**config.mk**
```make
export PLATFORM = ihp-sg13g2
export DESIGN_NAME = pc_fetch_gen
export DESIGN_NICKNAME = d
export VERILOG_FILES = /design/src/rtl/core_pkg.sv /design/src/rtl/pc_next_sel.sv /design/src/rtl/pc_fetch_gen.sv
export SDC_FILE = /design/constraint.sdc
export NUM_CORES = 1
export LEC_CHECK = 0
export ABC_AREA = 1
export BUFFER_PORTS_ARGS = -buffer_cell sg13g2_buf_2
export CAP_MARGIN = 15
export CORE_ASPECT_RATIO = 1.4
export CORE_UTILIZATION = 60
export CTS_CLUSTER_SIZE = 8
export DETAILED_ROUTE_END_ITERATION = 16
export HOLD_SLACK_MARGIN = 0.12
export MAX_ROUTING_LAYER = Metal4
export PLACE_DENSITY_LB_ADDON = 0.1
export SLEW_MARGIN = 10
export SYNTH_ARGS = -nofsm -noshare
export SYNTH_HDL_FRONTEND = slang
export SYNTH_SLANG_ARGS = --single-unit
```
**constraint.sdc**
```tcl
create_clock -name clock -period 2.54 [get_ports clock]
set_input_delay 0.508 -clock clock [delete_from_list [all_inputs] [get_ports clock]]
set_output_delay 0.508 -clock clock [all_outputs]
set_load 0.1 [all_outputs]
```
**src/rtl/core_pkg.sv**
```systemverilog
// Shared address-map constants and fetch-sequencer state encoding for the
// embedded RISC core front end.
package core_pkg;
  localparam int unsigned ADDR_WIDTH = 24;
  localparam logic [ADDR_WIDTH-1:0] RESET_VECTOR = 24'h000000;
  localparam logic [ADDR_WIDTH-1:0] INT_VECTOR   = 24'h000010;
  localparam int unsigned INC_STEP = 1;

  typedef enum logic [1:0] {
    S_IDLE  = 2'd0,
    S_FETCH = 2'd1,
    S_HOLD  = 2'd2
  } fetch_state_e;
endpackage

```
**src/rtl/pc_next_sel.sv**
```systemverilog
// Next-PC priority selector: branch (live or pending) over interrupt over
// sequential increment.
module pc_next_sel #(
  parameter int unsigned AddrWidth = 24,
  parameter logic [AddrWidth-1:0] IntVector = 24'h000010,
  parameter int unsigned IncStep = 1
) (
  input  logic [AddrWidth-1:0] pc,
  input  logic                 branch_valid,
  input  logic [AddrWidth-1:0] branch_target,
  input  logic                 pend_valid,
  input  logic [AddrWidth-1:0] pend_target,
  input  logic                 int_req,
  input  logic                 int_en,
  output logic [AddrWidth-1:0] next_pc,
  output logic [AddrWidth-1:0] pc_inc,
  output logic                 take_int
);
  always_comb begin
    pc_inc   = pc + AddrWidth'(IncStep);
    take_int = 1'b0;
    next_pc  = pc_inc;
    // A live strobe is newer than anything pending, so it wins
    if (branch_valid) begin
      next_pc = branch_target;
    end else if (pend_valid) begin
      next_pc = pend_target;
    end else if (int_req && int_en) begin
      next_pc  = IntVector;
      take_int = 1'b1;
    end
  end
endmodule

```
**src/rtl/pc_fetch_gen.sv**
```systemverilog
// Program counter and instruction-fetch address generator with req/ready
// handshake, branch/interrupt redirect and stall hold.
module pc_fetch_gen
  import core_pkg::*;
#(
  parameter int unsigned AddrWidth = ADDR_WIDTH,
  parameter logic [AddrWidth-1:0] ResetVector = AddrWidth'(RESET_VECTOR),
  parameter logic [AddrWidth-1:0] IntVector   = AddrWidth'(INT_VECTOR),
  parameter int unsigned IncStep = INC_STEP
) (
  input  logic                 clock,
  input  logic                 reset,
  input  logic                 stall,
  input  logic                 branch_valid,
  input  logic [AddrWidth-1:0] branch_target,
  input  logic                 int_req,
  input  logic                 int_en,
  input  logic                 mem_ready,
  output logic                 fetch_req,
  output logic [AddrWidth-1:0] pc_out,
  output logic                 fetch_done,
  output logic                 int_ack,
  output logic [AddrWidth-1:0] epc_out
);
  fetch_state_e         r_state;
  logic [AddrWidth-1:0] r_pc;
  logic [AddrWidth-1:0] r_epc;
  logic [AddrWidth-1:0] r_pend_target;
  logic                 r_pend_valid;
  logic                 r_fetch_done;
  logic                 r_int_ack;

  logic                 w_accept;
  logic                 w_advance;
  logic                 w_take_int;
  logic [AddrWidth-1:0] w_next_pc;
  logic [AddrWidth-1:0] w_pc_inc;

  always_comb begin
    w_accept  = (r_state == S_FETCH) && mem_ready;
    w_advance = (w_accept && !stall) || ((r_state == S_HOLD) && !stall);
  end

  pc_next_sel #(
    .AddrWidth (AddrWidth),
    .IntVector (IntVector),
    .IncStep   (IncStep)
  ) u_next_sel (
    .pc            (r_pc),
    .branch_valid  (branch_valid),
    .branch_target (branch_target),
    .pend_valid    (r_pend_valid),
    .pend_target   (r_pend_target),
    .int_req       (int_req),
    .int_en        (int_en),
    .next_pc       (w_next_pc),
    .pc_inc        (w_pc_inc),
    .take_int      (w_take_int)
  );

  always_ff @(posedge clock) begin
    if (!reset) begin
      r_state       <= S_IDLE;
      r_pc          <= ResetVector;
      r_epc         <= '0;
      r_pend_valid  <= 1'b0;
      r_pend_target <= '0;
      r_fetch_done  <= 1'b0;
      r_int_ack     <= 1'b0;
    end else begin
      r_fetch_done <= w_accept;
      r_int_ack    <= w_advance && w_take_int;
      // Branches seen outside an advance are parked until the next one
      if (w_advance) begin
        r_pc         <= w_next_pc;
        r_pend_valid <= 1'b0;
        if (w_take_int) r_epc <= w_pc_inc;
      end else if (branch_valid) begin
        r_pend_valid  <= 1'b1;
        r_pend_target <= branch_target;
      end
      case (r_state)
        S_IDLE:  r_state <= S_FETCH;
        S_FETCH: if (mem_ready && stall) r_state <= S_HOLD;
        S_HOLD:  if (!stall) r_state <= S_FETCH;
        default: r_state <= S_IDLE;
      endcase
    end
  end

  assign fetch_req  = (r_state == S_FETCH);
  assign pc_out     = r_pc;
  assign fetch_done = r_fetch_done;
  assign int_ack    = r_int_ack;
  assign epc_out    = r_epc;
endmodule

```
Word level (Yosys, flattened, before mapping)
Index checks and enable logic that the tools add are counted.

word-level totals
  register bits = 77
  output and inout bits = 51
  word-level logic and storage cells = 36
  input port bits = 31

operators by class
  mux-type cells = 9
  reductions and logical operators = 13
  bitwise operators = 2
  eq/ne operators = 4
  add/subtract/negate cells = 1

operators with widths
  cell                     count
  $mux W24                 3
  $add A24 B1 Y24 const B  1
  $logic_and A1 B1 Y1      6
  $pmux W2 S3              1
  $reduce_and A2 Y1        3
  $mux W2                  2
  $mux W1                  3
  $eq A2 B1 Y1 const B     1
  $eq A2 B2 Y1 const B     1
  $logic_not A2 Y1         1
  $ne A2 B1 Y1 const B     1
  $ne A2 B2 Y1 const B     1
  $not A1 Y1               2
  $reduce_or A2 Y1         1
  $logic_not A1 Y1         1
  $logic_or A1 B1 Y1       1

Logic depth before layout (Yosys ltp)
Gate-level depths: netlist (run 1).

  depth after elaboration = 6
  depth in mapped cells = 15

Hierarchy
A second synthesis (run 1) with hierarchy kept.

second synthesis, totals
  cell total of the unflattened synthesis = 620
  area total of the unflattened synthesis = 8116.9 µm²

modules (own cells, without submodules)
  module        instances  area each (µm²)  cells each  sequential area each (µm²)
  pc_fetch_gen  1          6508.3           436         3772.1
  pc_next_sel   1          1608.6           184         0.0

Least setup slack after synthesis (run 1)
Ideal clock, no wire load.

  path type = register to register
  start = reg r_pc[0] (netlist: pc_out[0])
  end = reg r_pc[17] (netlist: pc_out[17])
  arrival time = 1.989 ns
  slack = 0.432 ns
  cell stages (with the launch flop) = 13
  clock period less this slack = 2.108 ns
  library setup time = 0.120 ns
  cells stage by stage = dfrbpq_1 > nand3_1 > nor3_2 > nand4_1 > nor3_2 > nand4_1 > nor3_2 > nand2_2 > o21ai_1 > nand2_1 > o21ai_1 > nand2_1 > nand2_1

between the ends
  cells in the longest elaborated chain, start to end = 4

RTL lines
  item                      RTL line            RTL
  start: declaration        pc_fetch_gen.sv:26  logic [AddrWidth-1:0] r_pc;
  start signal: assignment  pc_fetch_gen.sv:64  r_pc <= ResetVector;
  start signal: assignment  pc_fetch_gen.sv:75  r_pc <= w_next_pc;
  $add A24 B1 Y24           pc_next_sel.sv:20   pc_inc = pc + AddrWidth'(IncStep);
  $mux W24                  pc_next_sel.sv:28   end else if (int_req && int_en) begin
  $mux W24                  pc_next_sel.sv:26   end else if (pend_valid) begin
  $mux W24                  pc_next_sel.sv:24   if (branch_valid) begin

No other way between the ends.
A chain may end at the register's enable or synchronous reset.

Worst setup path after layout (run 1)
  start = reg r_pc[0] (netlist: pc_out[0])
  end = reg r_pc[16] (netlist: pc_out[16])

The elaborated chain is that of the path after synthesis.

==> flow_summary_export.csv, run 1 <==
group,metric,value,unit
clock_tree,cts_tree,"built",
critical_path,timing.rr.end,"pc_out[16]",
clock_tree,cts_root_buffer,"buf_4",
timing,hold_viol,0,
timing,setup_tns,0,ns
timing,finClkSkew,0.00416,ns
die,core_area,11400,sq um
critical_path,worstPathCellList,"nand3_1, nor3_2, nand4_1, nor3_2, nand4_1, nor3_2, nand2_2, xnor2_1, inv_1, o21ai_1, nand2_1, o21ai_1",
critical_path,cpMostUsedCell,"nor3_2",
global_route,grt_remaining_overflow,0,
critical_path,worstSetupEndpointType,"flop",
synthesis,synthMuxAreaShare,0,%
layout,layout.nets,695,
critical_path,r2r_slack,0.45,ns
timing,fmaxAchievable,0.478,GHz
drt,routed-via-count,3761,
critical_path,cp_slowest_cell,"dfrbpq_1",
drt,wl,15600,um
layout,seqCellArea,3770,sq um
hold_path,worstHoldStart,"epc_out[2]",
critical_path,start_kind,"flop",
timing,worst_pin_slew,0.358,ns
layout,syn2layout_area_growth,24.8,%
run_status,status,"complete, but fails checks",
drt,vias_per_cell,5.66,
critical_path,reg2reg_depth,12,
die,ios,82,
layout,final_util,78.1,%
global_route,grt_pass1_vias,3676,
timing,finalSetupViolCount,0,
place,io_buffers,81,
layout,multiInputGateArea,2780,sq um
critical_path,cpPeakStageDelay,0.26,ns
critical_path,crit_fanout,7,
global_route,antenna_found_initial,0,
critical_path,worstPathArrival,2.29,ns
timing,setup_slack,0.449,ns
layout,fillers,523,
timing,drv_fanout,1,
critical_path,r2r_start,"pc_out[0]",
synthesis,yosys.area_share.simple,15.3,%
layout,drive_gt1_share,16.1,%
synthesis,syn-cell-area,7160,sq um
clock_tree,cts_hold_buf,0,
timing,rsz0062_at_grt,"false",
drt,antenna_left,0,
global_route,grt_max_degree,17,
job,cap_violations,0,
drt,drt_first_pass_iters,4,
layout,final_cell_mix,"inv_1 (81), buf_2 (81), dfrbpq_1 (77), tiehi (77), o21ai_1 (73)",
pwr,peakVddDrop,3.81,mV
timing,timing.hold.ws,0.284,ns
clock_tree,ctsResizeCount,0,
hold_path,worstHoldPathType,"flop to flop",
die,fp.dieW,127,um
drt,drcViolationCount,0,
clock_tree,cts.sinks,77,
clock_tree,postCtsSetupRepairBufs,0,
layout,diodes,0,
critical_path,criticalPathCategory,"flop to flop",
place,pre_cts_slack,0.482,ns
global_route,grt_usage,14.8,%
pwr,power.leakage,201,nW
hold_path,hold_path_depth,2,
pwr,power,2.78,mW
die,die_area,20900,sq um
die,rows,33,
die,dieHeight,164,um
die,num_tap_cells,0,
synthesis,ys_seq_area_share,52.7,%
clock_tree,cts_max_level,4,
synthesis,netlist_instances,477,
clock_tree,cts_buffers,17,
global_route,grt_pass1_wl,24200,um
clock_tree,path_clk_slew,0.03,ns
clock_tree,clockBufferDepth,2,
place,gp_congestion,0.647,
synthesis,synth_warnings,1,
timing,period_minus_slack,2.09,ns
drt,wl_per_cell,23.4,um
synthesis,ys_types,23,
synthesis,synth_comb_area_leader,"compound AO/OA/AOI/OAI gates",
place,place_hpwl,12400,um
run_status,failed_checks,"max-fanout violations",
synthesis,ys_ff_latch,77,
synthesis,synth_xor_area_share,2.43,%
timing,period_share,82.3,%
hold_path,worstHoldEndpoint,"epc_out[2]",
die,initial_core_util,62.6,%
drt,initialDrtViolationCount,339,
clock_tree,clkLatencyLatePin,0.34,ns
pwr,powerDensity,312,nW/um^2
critical_path,required,2.74,ns
timing,slew_violations,0,
synthesis,avgSynthCellArea,15.0,sq um
synthesis,synth-compound-area-share,21.1,%
timing,slew_headroom,85.7,%
-- power breakdown --
part / total [mW] / internal (mW) / switching, mW
Sequential: 1.73 / 1.70 / 0.0258
Combinational: 0.261 / 0.0663 / 0.194
Clock: 0.796 / 0.479 / 0.317
Total: 2.78 / 2.25 / 0.538
-- cell families (layout without fill, tap and decap cells) --
kind of cell           count (synthesis)  after routing
AO/OA/AOI/OAI                        154            154
XOR/XNOR                              12             12
buffers and inverters                103            215
flip-flops                            77             77
other                                  1             77
AND/OR/NAND/NOR                      130            130
-- layout make-up --
class | instances | share of cell area (%)
Sequential cell | 77 | 42.2
Multi-Input combinational cell | 296 | 31.1
Timing Repair Buffer | 117 | 11.1
Tie cell | 77 | 6.25
Inverter | 78 | 4.75
Clock buffer | 17 | 4.39
Clock inverter | 3 | 0.183
-- sequential cells by signal, indices dropped and copies added (netlist names) --
register	count
r_pend_target	24
fetch_done	1
pc_out	24
r_pend_valid	1
r_state	2
epc_out	24
int_ack	1
-- critical path, delay by kind of cell (launching register included) --
| family | cells | cell delay [ns] |
|---|---|---|
| and+or+nand+nor | 8 | 1.39 |
| xor gates and xnor gates | 1 | 0.08 |
| AOI/OAI and AO/OA | 2 | 0.14 |
| DFF | 1 | 0.26 |
| buffers and inverters | 1 | 0.07 |
-- worst max path at each step --
stage | start | end | slack, ns | depth (start not counted)
2_1_floorplan | pc_out[0] | pc_out[17] | 0.43 | 12
3_3_place_gp | pc_out[2] | pc_out[16] | 0.64 | 12
3_5_place_dp | pc_out[0] | pc_out[16] | 0.48 | 12
4_1_cts | pc_out[0] | pc_out[16] | 0.46 | 12
5_1_grt | pc_out[0] | pc_out[16] | 0.24 | 12
6_report | pc_out[0] | pc_out[16] | 0.45 | 12
-- through the flow --
step	cell area (sq um)	std cells
after floorplan	7710	553
after global placement	8530	645
after detailed placement	8530	645
after CTS	8940	665
after global routing	8940	665
final	8940	665
-- layer usage --
metal   vias up  GRT usage [%]  wire [um]
Metal1     1949              -          -
Metal2     1636           30.0       8660
Metal3      176           13.7       5720
Metal4        0           1.06       1190
Metal5        -              -          0
-- synth_stat cells --
library cell | number | area share, %
a221oi_1 | 20 | 4.1
nor2_1 | 24 | 2.4
inv_1 | 78 | 5.9
tiehi | 1 | 0.10
a21o_1 | 1 | 0.18
xnor2_1 | 10 | 2.0
and3_1 | 1 | 0.18
buf_1 | 25 | 2.5
a21oi_1 | 60 | 7.6
nor3_2 | 5 | 1.1
nor3_1 | 5 | 0.63
nand2_1 | 58 | 5.9
nand2_2 | 3 | 0.46
nor4_1 | 1 | 0.15
nand4_1 | 5 | 0.76
and2_1 | 3 | 0.38
o21ai_1 | 73 | 9.2
nand3_1 | 14 | 1.8
xor2_1 | 2 | 0.41
dfrbpq_1 | 77 | 53
nand2b_1 | 8 | 1.0
nand2b_2 | 1 | 0.20
nor2b_1 | 2 | 0.25
Note: power is estimated with default switching activity, not from simulation.
==> inputs of run 2 (changes only) <==
Settings changed: CORE_UTILIZATION 60 to 56.
Clock period 2.54 ns to 2.1 ns, I/O delays scaled along.
==> run 2 against run 1 <==
  * Core utilization is 5.5 points lower
  * Final cell count is 3.6% higher
  * Routed wire length decreased by 1.4%
  * Critical path type unchanged
  * Clock-buffer cell count up 12
  * Largest cell class unchanged
  * The flow still finishes with violations (max-fanout violations)
  * Sequential power is 21% higher
  * Highest routed layer unchanged
  * Critical path depth grew 2
==> flow_summary_export.csv, run 2 (synthesis results as in run 1) <==
group,metric,value,unit
run_status,status,"complete, but fails checks",
run_status,failed_checks,"max-fanout violations",
global_route,grt_max_degree,17,
timing,period_minus_slack,1.98,ns
timing,finClkSkew,0.00473,ns
layout,final_cell_mix,"buf_2 (83), inv_1 (81), tiehi (77)",
pwr,clkPwrFrac,30.5,%
timing,timing.hold.ws,0.243,ns
pwr,p_switching,673,uW
timing,slew_violations,0,
place,pre_cts_slack,0.0290,ns
critical_path,worstPathCellList,"nand3_1, nor3_2, nand4_1, buf_2, nor3_2, nand4_1, nor3_2, buf_1, nand2_2, o21ai_1, nand3_1, nand2_1, nand2b_2, nand2_1",
layout,layout.nets,707,
die,ios,82,
place,dp.cells,648,
timing,setup_slack,0.121,ns
timing,fmaxAchievable,0.505,GHz
place,gp_congestion,0.634,
timing,rsz0062_at_grt,"true",
timing,period_share,94.3,%
timing,drv_fanout,1,
critical_path,cpPeakStageDelay,0.23,ns
critical_path,required,2.33,ns
die,dieHeight,169,um
job,cap_violations,0,
pwr,power,3.46,mW
drt,initialDrtViolationCount,320,
pwr,peakVddDrop,3.25,mV
pwr,p_seq_share,60.5,%
critical_path,cp_slowest_cell,"dfrbpq_1",
pwr,swShare,19.5,%
clock_tree,path_clk_slew,0.04,ns
layout,drive_gt1_share,16.3,%
clock_tree,cts_hold_buf,0,
place,io_buffers,81,
clock_tree,cts_buffers,17,
die,die_area,22000,sq um
critical_path,r2r_start,"pc_out[2]",
layout,final_common_cell,"buf_2",
hold_path,worstHoldPathType,"input pin to flop",
hold_path,hold_path_depth,2,
hold_path,worstHoldStart,"mem_ready",
drt,antenna_left,0,
clock_tree,cts_tree,"built",
critical_path,crit_fanout,5,
global_route,grt_remaining_overflow,0,
clock_tree,clockBufferDepth,2,
critical_path,cp-startpoint,"pc_out[2]",
global_route,grt_usage,13.5,%
die,core_area,12600,sq um
global_route,antenna_found_initial,0,
timing,slew_headroom,90.8,%
critical_path,start_kind,"flop",
drt,drt_first_pass_iters,5,
layout,fillers,623,
drt,vias_per_cell,5.55,
timing,worst_pin_slew,0.232,ns
drt,drcViolationCount,0,
die,rows,35,
drt,wl,15400,um
pwr,intPower,2.78,mW
die,fp.dieW,131,um
clock_tree,clkLatencyLatePin,0.34,ns
critical_path,worstPathArrival,2.21,ns
critical_path,reg2reg_depth,14,
critical_path,cpMostUsedCell,"nor3_2",
die,num_tap_cells,0,
die,initial_core_util,57.0,%
timing,finalSetupViolCount,0,
pwr,power.leakage,258,nW
layout,final_cell_count_no_fill,689,
clock_tree,cts.sinks,77,
pwr,comb_power_share,9.1,%
layout,syn2layout_area_growth,27.5,%
drt,routed-via-count,3821,
layout,diodes,0,
clock_tree,cts_max_level,4,
timing,hold_viol,0,
drt,wl_per_cell,22.3,um
pwr,powerDensity,378,nW/um^2
global_route,grt_pass1_wl,23700,um
place,place_hpwl,12200,um
clock_tree,cts_root_buffer,"buf_4",
critical_path,criticalPathCategory,"flop to flop",
global_route,grt_pass1_vias,3718,
critical_path,worstSetupEndpointType,"flop",
run 2: changes by cell type in the layout (fill, tap and decap cells not counted):
cell,previous run,this run
buf_1,36,58
dfrbpq_2,0,1
nor3_2,5,7
dfrbpq_1,77,76
nor3_1,5,3
buf_2,81,83
run 2: per-stage QoR:
stage                     util (%)  TNS, ns  instance area, sq um
after floorplan                  -        0                  7710
after global placement        68.0        0                  8550
after detailed placement      68.0        0                  8550
after CTS                     72.0        0                  9050
after global routing          72.6   -0.190                  9130
final                         72.6        0                  9130
run 2: final cells by class:
type / count / area [sq um] / area share, %
clock inverters: 3 / 16.3 / 0.179
flip-flops and latches: 77 / 3770 / 41.3
repair buffers: 129 / 1090 / 11.9
inverters: 78 / 425 / 4.65
tie cells: 77 / 559 / 6.12
multi-input cells: 296 / 2790 / 30.6
clock buffers: 29 / 479 / 5.25
run 2: power by group through the flow:
stage	registers, mW	logic [mW]	clock network, mW
6_report	2.09	0.314	1.05
5_1_grt	2.09	0.343	1.12
4_1_cts	2.09	0.311	1.06
3_5_place_dp	2.11	0.309	0
3_3_place_gp	2.11	0.306	0
2_1_floorplan	2.18	0.140	0
run 2: final timing paths:
path | end | slack, ns
worst max-delay path | pc_out[21] | 0.12
worst max register to register | pc_out[21] | 0.12
worst min register to register | epc_out[5] | 0.28
worst min-delay path | fetch_done | 0.24
run 2: worst max-delay path, delay by kind of cell, from the launching register on:
| kind | cells | cell delay, ns |
|---|---|---|
| and+or+nand+nor | 11 | 1.25 |
| buffers and inverters | 2 | 0.24 |
| DFF | 1 | 0.23 |
| AOI/OAI and AO/OA | 1 | 0.13 |
run 2: repair_timing:
action                     4_1_cts  5_1_grt
setup endpoints to repair        0       14
gates resized for setup          0        2
setup buffers                    0        9
run 2: routing by layer:
| layer | track usage, % | up-vias | routed length, um |
|---|---|---|---|
| Metal5 | - | - | 0 |
| Metal2 | 27.8 | 1692 | 8700 |
| Metal4 | 0.540 | 0 | 956 |
| Metal1 | - | 1991 | - |
| Metal3 | 12.6 | 138 | 5700 |
==> inputs of run 3 (changes only) <==
Settings changed: CORE_MARGIN set to 30, SETUP_SLACK_MARGIN set to 0.05.
==> run 3 against run 2 <==
  * The flow still finishes with violations (max-fanout violations)
  * Combinational power hardly changed
  * Routed wire length grew 9.2%
  * Register-to-register slack improved by 0.02 ns
  * Flip-flop and latch count unchanged
  * Power is 0.17% lower
  * First-iteration DRC count decreased by 24%
  * Cell area increased by 0.78%
  * Largest cell class unchanged
==> flow_summary_export.csv, run 3 (synthesis results as in run 1) <==
group,metric,value,unit
run_status,status,"complete, but fails checks",
run_status,failed_checks,"max-fanout violations",
layout,layout.nets,715,
clock_tree,cts_buffers,17,
pwr,peakVddDrop,5.43,mV
critical_path,worstSetupEndpointType,"flop",
timing,period_minus_slack,1.96,ns
clock_tree,cts_hold_buf,0,
critical_path,cpPeakStageDelay,0.21,ns
die,rows,35,
drt,drt_first_pass_iters,4,
clock_tree,clockBufferDepth,2,
critical_path,worstPathArrival,2.17,ns
die,initial_core_util,57.0,%
drt,wl,16800,um
critical_path,cpMostUsedCell,"nor3_2",
global_route,grt_remaining_overflow,0,
critical_path,r2r_slack,0.14,ns
drt,vias_per_cell,5.45,
drt,highest_layer,"Metal4",
die,fp.dieW,156,um
global_route,grt_pass1_vias,3760,
critical_path,cp_slowest_cell,"dfrbpq_2",
drt,wl_metal3,6240,um
pwr,p_seq_share,60.6,%
die,num_tap_cells,0,
drt,wl_per_cell,24.1,um
critical_path,start_kind,"flop",
timing,slew_violations,0,
drt,wl_metal4,995,um
critical_path,crit_fanout,5,
pwr,comb_power_share,9.1,%
global_route,grt_pass1_wl,25300,um
timing,hold_viol,0,
drt,antenna_left,0,
pwr,power.leakage,251,nW
layout,final_common_cell,"buf_2",
global_route,grt_usage,10.6,%
clock_tree,path_clk_slew,0.04,ns
critical_path,required,2.30,ns
global_route,antenna_found_initial,0,
pwr,intPower,2.78,mW
layout,final_util,73.2,%
timing,drv_fanout,1,
pwr,p_switching,671,uW
clock_tree,cts_tree,"built",
drt,routed-via-count,3792,
place,gp_congestion,0.627,
drt,metal2Wirelength,9540,um
pwr,swShare,19.4,%
timing,setup_tns,0,ns
timing,slew_headroom,89.9,%
timing,period_share,93.4,%
layout,drive_gt1_share,17.2,%
clock_tree,cts_max_level,4,
hold_path,worstHoldPathType,"input pin to flop",
place,io_buffers,81,
clock_tree,cts.sinks,77,
die,ios,82,
timing,worst_pin_slew,0.253,ns
timing,rsz0062_at_grt,"true",
drt,drcViolationCount,0,
layout,syn2layout_area_growth,28.5,%
layout,final_cell_mix,"buf_2 (85), inv_1 (81), tiehi (77)",
die,dieHeight,194,um
drt,initialDrtViolationCount,244,
layout,diodes,0,
place,place_hpwl,13500,um
die,die_area,30200,sq um
die,core_area,12600,sq um
timing,finalSetupViolCount,0,
clock_tree,cts_root_buffer,"buf_4",
timing,fmaxAchievable,0.510,GHz
job,cap_violations,0,
critical_path,criticalPathCategory,"flop to flop",
pwr,clkPwrFrac,30.2,%
global_route,grt_max_degree,17,
timing,finClkSkew,0.00527,ns
clock_tree,clkLatencyLatePin,0.34,ns
critical_path,worstPathCellList,"nand2_2, nor3_2, nand4_1, nor3_2, nand3_1, nor3_2, nand3_1, nor3_2, buf_2, xnor2_1, nand2_1, nand2_1, nand2_1, o21ai_1",
pwr,powerDensity,375,nW/um^2
timing,timing.hold.ws,0.251,ns
-- run 3: changes by cell type in the layout (fill, tap and decap cells not counted), sizes merged --
cell	change
buf	+7
-- run 3: area by class of cell --
| cell class | count | area, sq um |
|---|---|---|
| Clock inverter | 3 | 16.3 |
| Timing Repair Buffer | 137 | 1150 |
| Inverter | 78 | 425 |
| Clock buffer | 28 | 472 |
| Tie cell | 77 | 559 |
| Multi-Input combinational cell | 296 | 2800 |
| Sequential cell | 77 | 3780 |
| Fill cell | 624 | 3370 |
-- run 3: critical path: cells and delay by family (launching register included) --
| family | cells | cell delay, ns |
|---|---|---|
| AND/OR/NAND/NOR | 11 | 1.34 |
| flip-flops | 1 | 0.21 |
| XOR/XNOR | 1 | 0.11 |
| AO/OA/AOI/OAI | 1 | 0.04 |
| buffers and inverters | 1 | 0.12 |
-- run 3: timing repair --
item | 4_1_cts | 5_1_grt
resized for setup | 0 | 6
setup endpoints to repair | 1 | 19
cloned | 0 | 0
hold endpoints to repair | 0 | 0
setup buffers | 1 | 16
pin swaps | 1 | 10
-- run 3: path summary, 6_finish.rpt --
path                            depth (start not counted)        from         end
worst max-delay path                                   14   pc_out[1]  pc_out[20]
worst min-delay path                                    2   mem_ready  fetch_done
worst max register to register                         14   pc_out[1]  pc_out[20]
worst min register to register                          2  epc_out[1]  epc_out[1]
-- run 3: per-layer routing --
metal | vias to the layer above | GRT usage (%)
Metal1 | 2003 | -
Metal2 | 1646 | 21.3
Metal3 | 143 | 10.1
Metal4 | 0 | 0.490
Metal5 | - | -
-- run 3: metrics by stage --
step | instance area, sq um | cells | setup slack, ns | power [mW]
2_1_floorplan | 7720 | 553 | 0.108 | 2.32
3_3_place_gp | 8560 | 648 | 0.161 | 2.41
3_5_place_dp | 8560 | 648 | 0.0945 | 2.42
4_1_cts | 9050 | 680 | 0.109 | 3.46
5_1_grt | 9200 | 696 | -0.0518 | 3.56
6_report | 9200 | 696 | 0.138 | 3.45
-- run 3: power groups by stage --
stage	combinational (mW)	clock (mW)	sequential (mW)
after floorplan	0.140	0	2.18
after global placement	0.305	0	2.11
after detailed placement	0.309	0	2.11
after CTS	0.310	1.06	2.09
after global routing	0.344	1.12	2.10
final	0.315	1.04	2.09
